$ cat src/rtl/weave_sum_engine.sv
// Registered ADD/SUB/ACC/CLR engine with valid/ready handshakes and per-channel accumulators.
// Optional SATURATE_EN: clamps ADD/ACC to all-ones and SUB to zero instead of wrapping.
module weave_sum_engine #(
   parameter int WIDTH    = 8,
   parameter int CHANNELS = 4,
   localparam int CH_W    = (CHANNELS > 1) ? $clog2(CHANNELS) : 1
) (
   input  logic             clk,
   input  logic             rst,
   input  logic             in_valid,
   output logic             in_ready,
   input  logic [1:0]       in_mode,
   input  logic [CH_W-1:0]  in_ch,
   input  logic [WIDTH-1:0] in_a,
   input  logic [WIDTH-1:0] in_b,
   output logic             out_valid,
   input  logic             out_ready,
   output logic [WIDTH-1:0] out_data,
   output logic             out_carry,
   output logic             out_err,
   output logic [15:0]      op_count
);

   localparam logic [1:0]    MODE_ADD = 2'd0;
   localparam logic [1:0]    MODE_SUB = 2'd1;
   localparam logic [1:0]    MODE_ACC = 2'd2;
   localparam logic [1:0]    MODE_CLR = 2'd3;
   localparam logic [CH_W:0] CH_LIM   = (CH_W+1)'(CHANNELS);

   logic             out_valid_q;
   logic [WIDTH-1:0] data_q, data_d;
   logic             carry_q, carry_d;
   logic             err_q, err_d;
   logic [15:0]      op_count_q;
   logic [WIDTH-1:0] acc_q [CHANNELS];

   logic             accept;
   logic             ch_ok;
   logic [WIDTH-1:0] acc_rd;
   logic [WIDTH:0]   sum, diff, acc_sum;
   logic             acc_we;
   logic [WIDTH-1:0] acc_wdata;

   // Upward overflow handling: clamp to all-ones when saturating, otherwise wrap.
   function automatic logic [WIDTH-1:0] clamp_up(input logic [WIDTH:0] s);
`ifdef SATURATE_EN
      return s[WIDTH] ? {WIDTH{1'b1}} : s[WIDTH-1:0];
`else
      return s[WIDTH-1:0];
`endif
   endfunction

   // Borrow handling: clamp to zero when saturating, otherwise wrap.
   function automatic logic [WIDTH-1:0] clamp_dn(input logic [WIDTH:0] d);
`ifdef SATURATE_EN
      return d[WIDTH] ? {WIDTH{1'b0}} : d[WIDTH-1:0];
`else
      return d[WIDTH-1:0];
`endif
   endfunction

   assign in_ready = !out_valid_q || out_ready;

   // Result and accumulator-write computation for the request on the inputs.
   always_comb begin
      accept = in_valid && in_ready;
      ch_ok  = {1'b0, in_ch} < CH_LIM;
      if (ch_ok) begin
         acc_rd = acc_q[in_ch];
      end else begin
         acc_rd = {WIDTH{1'b0}};
      end
      sum       = {1'b0, in_a} + {1'b0, in_b};
      diff      = {1'b0, in_a} - {1'b0, in_b};
      acc_sum   = {1'b0, acc_rd} + {1'b0, in_a};
      data_d    = {WIDTH{1'b0}};
      carry_d   = 1'b0;
      err_d     = 1'b0;
      acc_we    = 1'b0;
      acc_wdata = {WIDTH{1'b0}};
      case (in_mode)
         MODE_ADD: begin
            data_d  = clamp_up(sum);
            carry_d = sum[WIDTH];
         end
         MODE_SUB: begin
            data_d  = clamp_dn(diff);
            carry_d = diff[WIDTH];
         end
         MODE_ACC: begin
            if (ch_ok) begin
               data_d    = clamp_up(acc_sum);
               carry_d   = acc_sum[WIDTH];
               acc_we    = accept;
               acc_wdata = clamp_up(acc_sum);
            end else begin
               err_d = 1'b1;
            end
         end
         MODE_CLR: begin
            if (ch_ok) begin
               data_d = acc_rd;
               acc_we = accept;
            end else begin
               err_d = 1'b1;
            end
         end
         default: begin
            err_d = 1'b0;
         end
      endcase
   end

   // Output register, op counter and accumulator bank.
   always_ff @(posedge clk) begin
      if (rst) begin
         out_valid_q <= 1'b0;
         data_q      <= {WIDTH{1'b0}};
         carry_q     <= 1'b0;
         err_q       <= 1'b0;
         op_count_q  <= 16'd0;
         for (int i = 0; i < CHANNELS; i++) begin
            acc_q[i] <= {WIDTH{1'b0}};
         end
      end else begin
         if (accept) begin
            out_valid_q <= 1'b1;
            data_q      <= data_d;
            carry_q     <= carry_d;
            err_q       <= err_d;
            op_count_q  <= op_count_q + 16'd1;
         end else if (out_ready) begin
            out_valid_q <= 1'b0;
         end
         if (acc_we) begin
            acc_q[in_ch] <= acc_wdata;
         end
      end
   end

   assign out_valid = out_valid_q;
   assign out_data  = data_q;
   assign out_carry = carry_q;
   assign out_err   = err_q;
   assign op_count  = op_count_q;

endmodule

$ cat config.mk
export PLATFORM = asap7
export DESIGN_NAME = weave_sum_engine
export DESIGN_NICKNAME = d
export VERILOG_FILES = /design/src/rtl/weave_sum_engine.sv
export SDC_FILE = /design/constraint.sdc
export NUM_CORES = 1
export LEC_CHECK = 0
export ABC_AREA = 0
export BUFFER_PORTS_ARGS = -buffer_cell BUFx2_ASAP7_75t_R
export CORE_MARGIN = 2
export CORE_UTILIZATION = 30
export CORNER = BC
export DETAILED_ROUTE_END_ITERATION = 8
export HOLD_SLACK_MARGIN = 3.0
export MAX_ROUTING_LAYER = M5
export PLACE_DENSITY_LB_ADDON = 0.05
export SYNTH_ARGS = -nofsm -noshare
export SYNTH_HDL_FRONTEND = slang
export SYNTH_SLANG_ARGS = --single-unit
$ cat constraint.sdc
# times in ps, capacitances in fF
create_clock -name clk -period 240 [get_ports clk]
set_input_delay 36 -clock clk [delete_from_list [all_inputs] [get_ports clk]]
set_output_delay 36 -clock clk [all_outputs]
set_load 5 [all_outputs]
$ cat asap7_excerpts/config.mk
# From asap7/config.mk (excerpt)
# A value set with ?= is a default, which the design's own settings replace.
export DONT_USE_CELLS          = *x1p*_ASAP7* *xp*_ASAP7*
export DONT_USE_CELLS          += SDF* ICG*
export MIN_ROUTING_LAYER       ?= M2
export MIN_CLK_ROUTING_LAYER   ?= M4
export MAX_ROUTING_LAYER       ?= M7
$ cat asap7_excerpts/tech.lef
# From asap7/lef/asap7_tech_1x_201209.lef (excerpt)
LAYER M1
  TYPE ROUTING ;
  DIRECTION VERTICAL ;
  PITCH 0.036 ;
  WIDTH 0.018 ;
END M1
LAYER M2
  TYPE ROUTING ;
  DIRECTION HORIZONTAL ;
  WIDTH 0.018 ;
  PITCH 0.045 0.036 ;
END M2
LAYER M3
  TYPE ROUTING ;
  DIRECTION VERTICAL ;
  PITCH 0.036 ;
  WIDTH 0.018 ;
END M3
LAYER M4
  TYPE ROUTING ;
  DIRECTION HORIZONTAL ;
  PITCH 0.048 ;
  WIDTH 0.024 ;
END M4
LAYER M5
  TYPE ROUTING ;
  DIRECTION VERTICAL ;
  PITCH 0.048 ;
  WIDTH 0.024 ;
END M5
LAYER M6
  TYPE ROUTING ;
  DIRECTION HORIZONTAL ;
  PITCH 0.064 ;
  WIDTH 0.032 ;
END M6
LAYER M7
  TYPE ROUTING ;
  DIRECTION VERTICAL ;
  PITCH 0.064 ;
  WIDTH 0.032 ;
  TYPE ROUTING ;
  DIRECTION VERTICAL ;
END M7
# From asap7/lef/asap7sc7p5t_28_R_1x_220121a.lef (excerpt)
SITE asap7sc7p5t
  CLASS CORE ;
  SIZE 0.054 BY 0.270 ;
END asap7sc7p5t
$ cat asap7_excerpts/setRC.tcl
# From asap7/setRC.tcl (excerpt)
# Resistance in kohm and capacitance in fF, per um of wire. Final timing uses extracted values instead.
set_layer_rc -layer M2 -resistance 4.62311E-02 -capacitance 1.84542E-01
set_layer_rc -layer M3 -resistance 3.63251E-02 -capacitance 1.53955E-01
set_layer_rc -layer M4 -resistance 2.03083E-02 -capacitance 1.89434E-01
set_layer_rc -layer M5 -resistance 1.93005E-02 -capacitance 1.71593E-01
set_layer_rc -layer M6 -resistance 1.18619E-02 -capacitance 1.76146E-01
set_layer_rc -layer M7 -resistance 1.25311E-02 -capacitance 1.47030E-01
set_wire_rc -signal -resistance 3.23151E-02 -capacitance 1.73323E-01
set_wire_rc -clock -resistance 5.13971E-02 -capacitance 1.44549E-01
$ cat asap7_excerpts/cells.lib
/* An excerpt, not the whole library; the values are those that the flow read. It holds, for a
   selection of cell families, the type with the most total area after synthesis of run 1. It also
   covers part of the worst setup path after synthesis of run 1. Some of that path's arcs have their
   delay table, in full. Of an arc's conditions, only those that set its delay on the path are kept.
   Units and nominal conditions, the same in each file, are given once. Everything else is left out.
   */
/* asap7/lib/NLDM/asap7sc7p5t_INVBUF_RVT_FF_nldm_220122.lib.gz */
library (asap7sc7p5t_INVBUF_RVT_FF_nldm_211120) {
  delay_model : table_lookup;
  capacitive_load_unit (1,ff);
  leakage_power_unit : "1pW";
  time_unit : "1ps";
  voltage_unit : "1V";
  nom_temperature : 0;
  nom_voltage : 0.77;
  operating_conditions (PVT_0P77V_0C) {
    process : 1;
    temperature : 0;
    voltage : 0.77;
  }
  cell (INVx1_ASAP7_75t_R) {
    area : 0.04374;
    leakage_power () {
      value : 32.6162;
    }
    pin (Y) {
      direction : output;
      function : "!A";
    }
    pin (A) {
      direction : input;
      capacitance : 0.683716;
    }
  }
}
/* asap7/lib/NLDM/asap7sc7p5t_OA_RVT_FF_nldm_211120.lib.gz */
library (asap7sc7p5t_OA_RVT_FF_nldm_211120) {
  cell (OA211x2_ASAP7_75t_R) {
    area : 0.11664;
    leakage_power () {
      value : 109.87;
    }
    pin (Y) {
      direction : output;
      function : "(A1 * B * C) + (A2 * B * C)";
    }
    pin (A1) {
      direction : input;
      capacitance : 0.541166;
    }
    pin (A2) {
      direction : input;
      capacitance : 0.570419;
    }
    pin (B) {
      direction : input;
      capacitance : 0.437017;
    }
    pin (C) {
      direction : input;
      capacitance : 0.447261;
    }
  }
}
/* asap7/lib/NLDM/asap7sc7p5t_SIMPLE_RVT_FF_nldm_211120.lib.gz */
library (asap7sc7p5t_SIMPLE_RVT_FF_nldm_250407) {
  lu_table_template (delay_template_7x7) {
    variable_1 : input_net_transition;
    variable_2 : total_output_net_capacitance;
  }
  cell (AND3x1_ASAP7_75t_R) {
    area : 0.08748;
    pin (Y) {
      direction : output;
      function : "(A * B * C)";
      timing () {
        related_pin : "C";
        timing_sense : positive_unate;
        timing_type : combinational;
        cell_rise (delay_template_7x7) {
          index_1 ("5, 10, 20, 40, 80, 160, 320");
          index_2 ("0.72, 1.44, 2.88, 5.76, 11.52, 23.04, 46.08");
          values ( \
            "17.1344, 19.7394, 24.1915, 32.1907, 47.435, 77.6336, 137.918", \
            "17.804, 20.4043, 24.8589, 32.8505, 48.1122, 78.3154, 138.603", \
            "19.0026, 21.6116, 26.0782, 34.0846, 49.3432, 79.5548, 139.834", \
            "20.7297, 23.4116, 27.9541, 36.0842, 51.4143, 81.6178, 141.896", \
            "23.4045, 26.1564, 30.7353, 38.9204, 54.353, 84.6764, 144.965", \
            "27.0181, 29.9648, 34.7576, 43.1155, 58.604, 88.9535, 149.403", \
            "31.4445, 34.7351, 39.9432, 48.6956, 64.5387, 95.1238, 155.654" \
          );
        }
      }
    }
    pin (A) {
      direction : input;
      capacitance : 0.653322;
    }
    pin (B) {
      direction : input;
      capacitance : 0.612447;
    }
    pin (C) {
      direction : input;
      capacitance : 0.645417;
    }
  }
  cell (MAJx2_ASAP7_75t_R) {
    area : 0.13122;
    pin (Y) {
      direction : output;
      function : "(A * B) + (A * C) + (B * C)";
      timing () {
        related_pin : "C";
        timing_sense : positive_unate;
        timing_type : combinational;
        when : "(!A * B)";
        cell_fall (delay_template_7x7) {
          index_1 ("5, 10, 20, 40, 80, 160, 320");
          index_2 ("1.44, 2.88, 5.76, 11.52, 23.04, 46.08, 92.16");
          values ( \
            "19.4787, 22.0238, 26.22, 33.548, 47.25, 74.1126, 127.639", \
            "20.8327, 23.3755, 27.5774, 34.9111, 48.6112, 75.4806, 129.027", \
            "23.2751, 25.8125, 30.0167, 37.3536, 51.0621, 77.9285, 131.46", \
            "27.2151, 29.8201, 34.1, 41.498, 55.2253, 82.0925, 135.631", \
            "32.8908, 35.6421, 40.0452, 47.5941, 61.4261, 88.3516, 141.877", \
            "41.1653, 44.1324, 48.7748, 56.5461, 70.5465, 97.4658, 151.056", \
            "53.8078, 57.1327, 62.2559, 70.4565, 84.713, 111.675, 165.274" \
          );
        }
      }
    }
    pin (A) {
      direction : input;
      capacitance : 0.660089;
    }
    pin (B) {
      direction : input;
      capacitance : 1.2507;
    }
    pin (C) {
      direction : input;
      capacitance : 1.07706;
    }
  }
  cell (XNOR2x2_ASAP7_75t_R) {
    area : 0.16038;
    cell_leakage_power : 154.365;
    leakage_power () {
      value : 154.365;
    }
    pin (Y) {
      direction : output;
      function : "(A * B) + (!A * !B)";
      timing () {
        related_pin : "B";
        timing_sense : negative_unate;
        timing_type : combinational;
        when : "!A";
        cell_fall (delay_template_7x7) {
          index_1 ("5, 10, 20, 40, 80, 160, 320");
          index_2 ("1.44, 2.88, 5.76, 11.52, 23.04, 46.08, 92.16");
          values ( \
            "24.56, 27.1547, 31.4057, 38.8004, 52.5193, 79.3931, 132.907", \
            "25.7601, 28.3497, 32.6001, 39.9901, 53.7281, 80.5736, 134.113", \
            "27.6704, 30.2613, 34.5213, 41.9206, 55.6373, 82.525, 136.033", \
            "30.3133, 32.8804, 37.1038, 44.4967, 58.2212, 85.0833, 138.608", \
            "34.0129, 36.5606, 40.8017, 48.1692, 61.8567, 88.7215, 142.259", \
            "38.8308, 41.4018, 45.6585, 53.0398, 66.7461, 93.5975, 147.034", \
            "44.7823, 47.3656, 51.6344, 59.0338, 72.7726, 99.6366, 153.142" \
          );
        }
      }
    }
    pin (A) {
      direction : input;
      capacitance : 1.08224;
    }
    pin (B) {
      direction : input;
      capacitance : 1.01434;
    }
  }
}
/* asap7/lib/NLDM/asap7sc7p5t_SEQ_RVT_FF_nldm_220123.lib */
library (asap7sc7p5t_SEQ_RVT_FF_nldm_220123) {
  cell (DFFHQNx1_ASAP7_75t_R) {
    area : 0.2916;
    leakage_power () {
      value : 150.698;
    }
    pin (QN) {
      direction : output;
      function : "IQN";
    }
    pin (CLK) {
      direction : input;
      capacitance : 0.52201;
    }
    pin (D) {
      direction : input;
      capacitance : 0.62135;
    }
    ff (IQN,IQNN) {
      clocked_on : "CLK";
      next_state : "!D";
    }
  }
}
Cells and area after synthesis of run 1, for the excerpt's cell types
Instances and area: DFFHQNx1 (count 58, total area 16.913 um2); XNOR2x2 (count 23, total area 3.689 um2); INVx1 (count 75, total area 3.280 um2); OA211x2 (count 23, total area 2.683 um2); AND3x1 (count 28, total area 2.449 um2); MAJx2 (count 16, total area 2.100 um2); other types (32) (count 241, total area 25.136 um2); total (count 464, total area 56.250 um2).

Worst setup path after synthesis of run 1, arc by arc
No wires, ideal clock.

Path type: input -> register. Input arrival: 36.0 ps.

Arcs: INVx1 (arc A->Y, edges fall->rise, input slew 0.0 ps, fanout 4, load capacitance 5.97 fF, arc delay 17.4 ps, output arrival 53.4 ps); FAx1 (arc A->CON, edges rise->fall, input slew 36.8 ps, fanout 2, load capacitance 2.73 fF, arc delay 25.8 ps, output arrival 79.1 ps); MAJx2 (arc C->Y, edges fall->fall, input slew 37.8 ps, fanout 1, load capacitance 1.08 fF, arc delay 26.1 ps, output arrival 105.3 ps); MAJx2 (arc C->Y, edges fall->fall, input slew 8.1 ps, fanout 2, load capacitance 2.73 fF, arc delay 22.6 ps, output arrival 127.9 ps); FAx1 (arc CI->CON, edges fall->rise, input slew 12.1 ps, fanout 2, load capacitance 2.09 fF, arc delay 22.9 ps, output arrival 150.7 ps); XNOR2x2 (arc B->Y, edges rise->rise, input slew 39.6 ps, fanout 1, load capacitance 1.01 fF, arc delay 27.2 ps, output arrival 178.0 ps); XNOR2x2 (arc B->Y, edges rise->fall, input slew 8.4 ps, fanout 1, load capacitance 1.10 fF, arc delay 24.8 ps, output arrival 202.8 ps); AOI22x1 (arc B1->Y, edges fall->rise, input slew 7.8 ps, fanout 1, load capacitance 0.44 fF, arc delay 9.3 ps, output arrival 212.0 ps); OA211x2 (arc B->Y, edges rise->rise, input slew 13.0 ps, fanout 1, load capacitance 0.65 fF, arc delay 20.0 ps, output arrival 232.1 ps); AND3x1 (arc C->Y, edges rise->rise, input slew 7.9 ps, fanout 1, load capacitance 0.96 fF, arc delay 18.4 ps, output arrival 250.5 ps); AOI211x1 (arc B->Y, edges rise->fall, input slew 10.7 ps, fanout 1, load capacitance 0.62 fF, arc delay 8.0 ps, output arrival 258.5 ps).

Data arrival time: 258.5 ps. Data required time: 227.2 ps. Setup slack: -31.3 ps.

==> reports/metrics.csv, run 1 <==
stage,metric,value,unit
synthesis,sequential share of the synthesized area,30.1,%
synthesis,Synth Net Count,494,
critical_path,CP max stage delay,30,ps
timing,RSZ-0062 raised after global routing,no,
global_route,number of global-route vias before repair,4061,
min_path,Hold WC Path Type,primary input to register,
floorplan,# IOs,52,
global_route,GRT Resource Usage Total,6.68,%
critical_path,WP data required,274,ps
critical_path,CP startpoint kind,primary input,
synthesis,ys async rst share,0,%
cts,Root Driver,BUFx4,
timing,Slew HR,75.2,%
route,DR WL M4,57,um
critical_path,Worst Setup End Kind,register,
synthesis,Netlist cell types,38,
cts,Worst-Skew Late Latency,47,ps
timing,final-report max-slew violation count,0,
timing,Fin. Hold Viols,0,
critical_path,RR Startpoint,op_count[1],
route,DRC Markers,0,
cts,clock buffer depth,2,
critical_path,reg2reg end,op_count[15],
critical_path,CP max-delay cell,XNOR2x2,
place,gpl congestion,0.576,
timing,Setup Viol. Count Final,0,
route,DRT Pass-1 Iters,4,
route,DR vias/cell,6.47,
timing,fmax,4270,MHz
job,max-cap viol count,0,
pwr,Leakage Power,48.7,nW
floorplan,Initial Util,30.6,%
cts,clk slew on worst S/H paths,17,ps
route,Top Layer Used,M5,
final_layout,nets@finish,600,
synthesis,Syn Area/Cell,0.121,sq um
cts,H-tree levels,3,
route,M2 WL,579,um
timing,Total Neg Setup Slack,0,ps
timing,min Tclk post-route,234,ps
synthesis,yosys warns,1,
synthesis,Synth Flop Type,DFFHQNx1,
place,Port Buffer Count,50,
final_layout,share of layout cells above drive strength 1,45.0,%
critical_path,"Buf+Inv Stages, Crit Path",2,
route,ANT nets after route,0,
critical_path,FF-to-FF path depth,8,
route,WL final,1.34,mm
route,vias post-DR,4370,
synthesis,synthesized area,56.3,sq um
final_layout,area grow syn2layout,24.3,%
floorplan,width of the die,17.7,um
critical_path,peak fanout along the critical path,3,
critical_path,Top Family by Delay on Critical Path,adder cells,
timing,Slew @ Worst Pin,79.2,ps
min_path,"Endpoint, Worst Hold",out_valid,
floorplan,die height,17.7,um
critical_path,CP Cell Sequence,BUFx2 -> INVx2 -> AND2x2 -> FAx1 -> MAJx2 -> MAJx2 -> FAx1 -> XNOR2x2 -> XNOR2x2 -> AOI22x1 -> OA211x2 -> AND3x1 -> AOI211x1,
synthesis,Syn Inst Count,464,
global_route,global-route wire length before repair,2.07,mm
cts,# clock sinks,58,
floorplan,Core ar.,184,sq um
pwr,worst-case vdd ir drop,4.69,mV
min_path,Hold Path Cell Cnt,3,
route,DRT iter0 DRCs,92,
cts,CTS Buf Count,9,
final_layout,diode count,0,
min_path,HP Start,out_ready,
timing,Setup Skew,2.68,ps
global_route,total congestion overflow,0,
floorplan,area of the die,313,sq um
critical_path,Critical Path AT,268,ps
route,wire length per cell,1.99,um
critical_path,R2R Setup Slk,9,ps
synthesis,Seq cells post-synth,58,
pwr,Pwr per Cell Area,16000,nW/um^2
timing,crit share post-route,97.5,%
critical_path,Setup crit start,in_a[0],
final_layout,Final Core Density,38.0,%
critical_path,CP Class,primary input to register,
cts,CTS Hold Bufs,0,
global_route,largest net degree at the start of global routing,41,
cts,CTS tree,done,
route,WL M3,648,um
run_status,outcome,"complete, no violations",
place,hpwl dp,1.05,mm
floorplan,FP Rows,50,
area by class of cell:
class,count,area (sq um)
clock buffer,12,2.23
multi-input combinational,306,34.1
fill,937,114
inverter,75,3.31
tie,1,0.0437
clock inverter,4,0.394
timing repair buffer,119,10.0
sequential,58,16.9
tap,100,2.92
placed cells by master (no fill, tap or decap), types with 4 or more instances in the layout:
cell	synthesis	final
XOR2x2	5	5
DFFHQNx1	58	58
AO21x1	26	26
AO221x1	7	7
AND2x2	17	16
OA21x2	23	23
BUFx4	0	9
AO32x1	16	16
OR2x2	10	10
BUFx2	20	50
OAI21x1	17	17
BUFx6f	1	6
OR4x1	4	4
NOR2x1	12	11
AND3x1	28	28
FAx1	6	6
XNOR2x2	23	23
OA211x2	23	23
INVx1	75	73
MAJx2	16	16
BUFx3	1	63
NAND2x1	29	29
OR3x1	22	22
registers in the layout, summed over array words and instances, names as in the netlist:
name,flops
acc_q,32
out_valid,1
out_data,8
out_carry,1
op_count,16
routing by layer:
layer,up-vias,global-route usage [%]
M2,2401,11.5
M4,40,1.30
M7,-,-
M5,0,2.06
M6,0,-
M1,1777,-
M3,152,10.1
tightest hold or removal path: cells and delay by family:
family                 cells  cell delay [ps]
and+or+nand+nor            1               15
buffers and inverters      1               11
AOI/OAI and AO/OA          1                7
where the power goes:
group	internal [mW]	switching [mW]
clock	0.268	0.171
sequential	0.377	0.00515
combinational	0.156	0.141
total	0.800	0.317
kinds of logic (layout without fill, tap and decap cells):
group | count (synthesis) | after routing | synth area share (%)
simple gates | 131 | 131 | 21.3
other cells | 1 | 1 | 0.0778
xor+xnor | 31 | 31 | 8.92
flops | 58 | 58 | 30.1
compound gates | 122 | 122 | 24.3
buf+inv | 99 | 210 | 9.51
fa+ha+maj | 22 | 22 | 5.91
cells in the mapped netlist, types with 2 or more instances:
cell type	instances	share of area, %
OR4x1	4	0.73
OA22x2	2	0.52
BUFx2	20	2.6
OA211x2	23	4.8
NAND2x1	29	4.5
OR5x1	2	0.41
DFFHQNx1	58	30
AO21x1	26	4.0
MAJx2	16	3.7
AO32x1	16	3.3
OR2x2	10	1.6
NOR2x1	12	1.9
XOR2x2	5	1.4
OA21x2	23	4.2
AOI211x1	2	0.62
FAx1	6	2.2
OR3x1	22	3.4
XNOR2x2	23	6.6
NOR3x1	2	0.57
AOI21x1	3	0.62
AND2x2	17	2.6
XNOR2x1	3	0.93
INVx1	75	5.8
OAI21x1	17	3.5
NAND3x1	2	0.57
AND3x1	28	4.4
AO221x1	7	1.8
worst max path at each step:
stage / endpoint / slack [ps] / depth (start not counted)
after CTS: op_count[15] / 3 / 8
after global routing: acc_q[3][7] / 0.5 / 9
after global placement: out_data[5] / -44 / 13
after floorplan: out_data[5] / -31 / 12
final: out_data[5] / 6 / 13
after detailed placement: out_data[5] / -46 / 13
what timing repair did:
action,CTS,global route
endpoints found under the setup margin,1,2
setup buffers,1,1
pin swaps,1,9
gates resized for setup,0,1
gates cloned,0,0
metrics by stage:
step                setup slack [ps]  hold slack, ps  std cells  cell area (sq um)  power [mW]
finish                          5.95            9.71        675               69.9        1.12
global route                   0.456            7.80        675               69.9        1.15
CTS                             3.12            7.60        674               69.8        1.13
detailed placement             -45.8            42.9        657               67.1       0.695
global placement               -44.0            42.9        657               67.1       0.694
floorplan                      -30.9            37.7        464               56.7       0.617
Note: power is estimated with default switching activity, not from simulation.
==> run 2, diff against run 1 <==
- clock period: 240 -> 202 ps (I/O delays scaled with it)
==> reports/metrics.csv, run 2 (same netlist as run 1, synthesis figures left out) <==
stage,metric,value,unit,change
pwr,Leakage Power,54.1,nW,+11%
final_layout,largest reg by FF count,acc_q,,
floorplan,# IOs,52,,unchanged
final_layout,share of layout cells above drive strength 1,48.9,%,+3.9 points
route,WL M3,648,um,unchanged
cts,clk slew on worst S/H paths,18,ps,about the same
critical_path,crit path to,out_carry,,
timing,Setup Skew,2.98,ps,+0.293 ps
floorplan,area of the die,313,sq um,unchanged
final_layout,area grow syn2layout,32.2,%,
final_layout,diode count,0,,unchanged
job,max-cap viol count,0,,unchanged
cts,clock buffer depth,2,,unchanged
pwr,Switch Pwr,386,uW,+22%
route,wire length per cell,1.91,um,-3.7%
floorplan,Initial Util,30.6,%,unchanged
pwr,Int Power,973,uW,+22%
min_path,HP Start,in_valid,,
critical_path,R2R Setup Slk,-24,ps,-33 ps
cts,CTS Buf Count,9,,unchanged
global_route,number of global-route vias before repair,4193,,+3.3%
place,Port Buffer Count,50,,unchanged
timing,Slew HR,82.1,%,+6.9 points
cts,CTS tree,done,,
route,ANT nets after route,0,,unchanged
critical_path,FF-to-FF path depth,9,,+1
cts,# clock sinks,58,,unchanged
critical_path,peak fanout along the critical path,4,,+1
floorplan,FP Rows,50,,unchanged
global_route,global-route wire length before repair,2.12,mm,+2.8%
critical_path,CP max-delay cell,DFFHQNx1,,
critical_path,Setup crit start,acc_q[2][2],,
route,DRT iter0 DRCs,61,,-34%
place,hpwl dp,1.08,mm,+2.8%
timing,Setup Viol. Count Final,33,,+33
route,M2 WL,596,um,+2.9%
critical_path,reg2reg end,out_carry,,
critical_path,CP max stage delay,43,ps,+12 ps
pwr,clock share of power,38.5,%,-0.8 points
route,DRT Pass-1 Iters,4,,unchanged
final_layout,nets@finish,632,,+5.3%
min_path,Hold WC Path Type,primary input to register,,
run_status,outcome,"complete, but fails checks",,
critical_path,number of cells on the critical path,9,,-4
critical_path,Critical Path AT,272,ps,+4 ps
run_status,failing checks,setup timing,,
route,WL final,1.35,mm,+0.89%
cts,Root Driver,BUFx4,,
floorplan,die height,17.7,um,unchanged
critical_path,Worst Setup End Kind,register,,
final_layout,fin cells,707,,+4.7%
cts,Worst-Skew Late Latency,47,ps,about the same
route,DRC Markers,0,,unchanged
critical_path,Top Family by Delay on Critical Path,simple AND/OR/NAND/NOR gates,,
timing,fmax,4420,MHz,
pwr,worst-case vdd ir drop,4.34,mV,-7.5%
final_layout,most frequent cells in the layout,"BUFx3 (84), INVx1 (73), DFFHQNx1 (58), BUFx2 (49), AND3x1 (28)",,
place,gpl congestion,0.562,,-2.5%
global_route,largest net degree at the start of global routing,41,,unchanged
pwr,Sw Share,28.4,%,about the same
final_layout,Final Core Density,40.5,%,+2.4 points
global_route,GRT Resource Usage Total,6.82,%,+0.14 points
timing,final-report max-slew violation count,0,,unchanged
timing,Fin. Hold Viols,0,,unchanged
timing,Total Neg Setup Slack,-536,ps,-536 ps
route,DR WL M4,61,um,+7.0%
pwr,sequential power share,33.4,%,-0.7 points
route,vias post-DR,4421,,+1.2%
final_layout,sequential cell area,16.9,sq um,unchanged
pwr,combinational share of power,28.2,%,+1.6 points
timing,RSZ-0062 raised after global routing,yes,,
critical_path,CP Cell Sequence,NAND2x1 -> OA211x2 -> OR3x1 -> OR3x1 -> OA211x2 -> BUFx3 -> OR3x1 -> AND3x1 -> OA21x2,,
critical_path,CP Class,register to register,,
cts,H-tree levels,3,,unchanged
pwr,Pwr per Cell Area,18300,nW/um^2,+14%
route,DR vias/cell,6.25,,-3.4%
critical_path,WP data required,248,ps,-26 ps
timing,min Tclk post-route,226,ps,
critical_path,Crit path top cell by count,OR3x1,,
final_layout,max reg flops,32,,unchanged
critical_path,RR Startpoint,acc_q[2][2],,
timing,crit share post-route,112,%,
critical_path,CP startpoint kind,register,,
timing,Slew @ Worst Pin,57.2,ps,-22.0 ps
critical_path,"Buf+Inv Stages, Crit Path",1,,-1
final_layout,Multi-input gate area,34.9,sq um,+2.4%
timing,final setup margin,-24.0,ps,-30.0 ps
place,cell count after placement,681,,+3.7%
place,dpl ws,-77.5,ps,-31.8 ps
final_layout,"most common cell after layout, fill and taps aside",BUFx3,,
final_layout,fillers,971,,+3.6%
floorplan,width of the die,17.7,um,unchanged
global_route,total congestion overflow,0,,unchanged
floorplan,Core ar.,184,sq um,unchanged
## run 2: changes by cell type in the layout (fill, tap and decap cells not counted), moves of 2 or more
| cell | previous run | this run |
|---|---|---|
| BUFx6f | 6 | 16 |
| NAND2x1 | 29 | 27 |
| AND2x2 | 16 | 11 |
| BUFx3 | 63 | 84 |
| NAND2x2 | 0 | 2 |
| AND2x4 | 2 | 7 |
## run 2: worst min-delay path by stage
stage / cells after the start / to
floorplan: 2 / out_valid
detailed placement: 1 / out_data[5]
finish: 4 / out_valid
CTS: 4 / out_valid
global route: 4 / out_valid
global placement: 1 / out_data[7]
## run 2: what timing repair did
item | CTS | global route
pin swaps | 42 | 18
hold buffers | 1 | 0
setup endpoints to repair | 36 | 39
setup buffers | 8 | 4
endpoints found under the hold margin | 1 | 0
resized for setup | 19 | 2
## run 2: layout make-up
cell class,instances,share of cell area (%)
multi-input cells,306,46.9
flip-flops and latches,58,22.7
repair buffers,151,18.3
inverters,75,4.47
well taps,100,3.92
clock buffers,12,3.00
clock inverters,4,0.530
tie cells,1,0.0588
## run 2: layer usage
metal / GRT usage (%) / part of all wire [%]
M7: - / 0
M6: - / 0
M5: 1.87 / 3.4
M4: 1.47 / 4.5
M3: 10.4 / 48
M2: 11.6 / 44
## run 2: power groups by stage
stage	Sequential, mW	Clock, mW	Combinational [mW]
floorplan	0.470	0	0.267
global placement	0.470	0	0.370
detailed placement	0.470	0	0.371
CTS	0.453	0.530	0.385
global route	0.453	0.543	0.399
finish	0.453	0.523	0.383
## run 2: per-stage QoR
step | cell area, sq um | hold slack, ps | total power [mW]
finish | 74.3 | 7.57 | 1.36
detailed placement | 69.8 | 42.9 | 0.840
global placement | 69.8 | 42.9 | 0.840
global route | 74.3 | 4.46 | 1.40
floorplan | 57.0 | 32.0 | 0.737
CTS | 74.2 | 5.21 | 1.37
## run 2: worst register-to-register path: stages (launching register included)
cell and delay (ps):
DFFHQNx1 43, NAND2x1 7, OA211x2 31, OR3x1 26, OR3x1 20, OA211x2 31, BUFx3 19, OR3x1 19
AND3x1 12, OA21x2 16
==> run 3, diff against run 2 <==
- PLACE_DENSITY: default -> 0.51
- PLACE_DENSITY_LB_ADDON: 0.05 -> default
==> reports/metrics.csv, run 3 (same netlist as run 1, synthesis figures left out) <==
stage,metric,value,unit,change
run_status,outcome,"complete, but fails checks",,
run_status,failing checks,setup timing,,
cts,clock buffer depth,2,,unchanged
cts,Worst-Skew Late Latency,46,ps,about the same
floorplan,area of the die,313,sq um,unchanged
global_route,largest net degree at the start of global routing,23,,-44%
place,dpl ws,-78.7,ps,-1.15 ps
timing,Total Neg Setup Slack,-525,ps,+11.2 ps
floorplan,FP Rows,50,,unchanged
final_layout,share of layout cells above drive strength 1,48.4,%,-0.50 points
floorplan,die height,17.7,um,unchanged
timing,crit share post-route,113,%,+1.5 points
pwr,Leakage Power,53.7,nW,-0.82%
timing,final setup margin,-27.1,ps,-3.08 ps
floorplan,Core ar.,184,sq um,unchanged
pwr,Pwr per Cell Area,16800,nW/um^2,-7.9%
route,vias post-DR,4416,,-0.11%
timing,RSZ-0062 raised after global routing,yes,,
cts,Root Driver,BUFx4,,
route,DR vias/cell,6.28,,+0.46%
final_layout,max reg flops,32,,unchanged
timing,Slew HR,84.3,%,+2.2 points
global_route,GRT Resource Usage Total,6.54,%,-0.28 points
route,DRT iter0 DRCs,97,,+59%
timing,fmax,4370,MHz,-1.3%
critical_path,peak fanout along the critical path,3,,-1
place,hpwl dp,1.06,mm,-2.2%
timing,final-report max-slew violation count,0,,unchanged
final_layout,diode count,0,,unchanged
timing,Setup Skew,2.47,ps,-0.507 ps
floorplan,width of the die,17.7,um,unchanged
route,WL final,1.29,mm,-4.4%
critical_path,Critical Path AT,273,ps,about the same
pwr,Total Power,1.24,mW,-9.0%
final_layout,most frequent cells in the layout,"BUFx3 (80), INVx1 (73), DFFHQNx1 (58), BUFx2 (49), AND3x1 (28)",,
critical_path,WP data required,246,ps,-2 ps
min_path,Hold WC Path Type,primary input to register,,
place,Port Buffer Count,50,,unchanged
critical_path,Worst Setup End Kind,register,,
route,ANT nets after route,0,,unchanged
timing,Setup Viol. Count Final,34,,+3.0%
timing,Slew @ Worst Pin,50.2,ps,-6.98 ps
critical_path,CP startpoint kind,register,,
timing,Fin. Hold Viols,0,,unchanged
global_route,total congestion overflow,0,,unchanged
pwr,worst-case vdd ir drop,4.17,mV,-3.9%
route,wire length per cell,1.84,um,-3.8%
timing,Min Hold Slack,5.49,ps,-2.08 ps
cts,clk slew on worst S/H paths,16,ps,-2 ps
cts,H-tree levels,3,,unchanged
final_layout,area grow syn2layout,30.6,%,
cts,# clock sinks,58,,unchanged
cts,CTS Buf Count,9,,unchanged
floorplan,# IOs,52,,unchanged
final_layout,"most common cell after layout, fill and taps aside",BUFx3,,
floorplan,Initial Util,30.6,%,unchanged
route,DRT Pass-1 Iters,3,,-1
global_route,global-route wire length before repair,2.07,mm,-2.5%
route,DRC Markers,0,,unchanged
final_layout,largest reg by FF count,acc_q,,
global_route,number of global-route vias before repair,4205,,+0.29%
job,max-cap viol count,0,,unchanged
cts,CTS Hold Bufs,0,,-1
critical_path,CP Class,register to register,,
cts,CTS tree,done,,
final_layout,nets@finish,628,,-0.63%
final_layout,fillers,951,,-2.1%
timing,min Tclk post-route,229,ps,+3.08 ps
place,gpl congestion,0.586,,+4.2%
[run 3: what timing repair did]
item                                    CTS  global route
setup buffers                             6             8
pin swaps                                35            28
endpoints found under the setup margin   34            38
resized for setup                        19             7
[run 3: layout make-up]
| cell class | instances | area (sq um) | share of cell area, % |
|---|---|---|---|
| inverter | 75 | 3.35 | 4.57 |
| sequential | 58 | 16.9 | 23.0 |
| multi-input combinational | 306 | 34.9 | 47.5 |
| timing repair buffer | 147 | 13.3 | 18.1 |
| clock inverter | 2 | 0.175 | 0.238 |
| clock buffer | 14 | 1.81 | 2.46 |
| tap | 100 | 2.92 | 3.97 |
| tie | 1 | 0.0437 | 0.0595 |
[run 3: critical path, stage by stage, from the launching register on]
cell and delay [ps]:
DFFHQNx1 39, OR3x1 25, OR5x1 30, OR3x2 26, OR3x1 26, OR2x2 21
OR3x1 26, XNOR2x1 18, AND2x4 15
[run 3: path summary, 6_finish.rpt]
check | start | endpoint | slack, ps | depth (start not counted)
min | out_ready | out_valid | 5 | 3
max | op_count[1] | op_count[15] | -27 | 8
max reg2reg | op_count[1] | op_count[15] | -27 | 8
min reg2reg | acc_q[3][6] | acc_q[3][6] | 44 | 2
[run 3: per-stage QoR]
step | instance area (sq um) | std cells | util, %
2_1_floorplan | 57.0 | 464 | -
3_3_place_gp | 69.2 | 675 | 37.7
3_5_place_dp | 69.2 | 675 | 37.7
4_1_cts | 72.7 | 697 | 39.6
5_1_grt | 73.5 | 703 | 40.0
6_report | 73.5 | 703 | 40.0
[run 3: layer usage]
layer | vias to the layer above | wire length [um] | part of all wire, % | track usage [%]
M1 | 1830 | - | - | -
M2 | 2378 | 569 | 44 | 11.8
M3 | 176 | 593 | 46 | 9.44
M4 | 32 | 90 | 7.0 | 1.79
M5 | 0 | 40 | 3.1 | 1.47
M6 | 0 | 0 | 0 | -
M7 | - | 0 | 0 | -
[run 3: where the power goes]
| part | leakage [nW] | internal (mW) | switching, mW |
|---|---|---|---|
| Sequential | 9.51 | 0.449 | 0.00640 |
| Combinational | 42.5 | 0.205 | 0.174 |
| Clock | 1.63 | 0.230 | 0.172 |
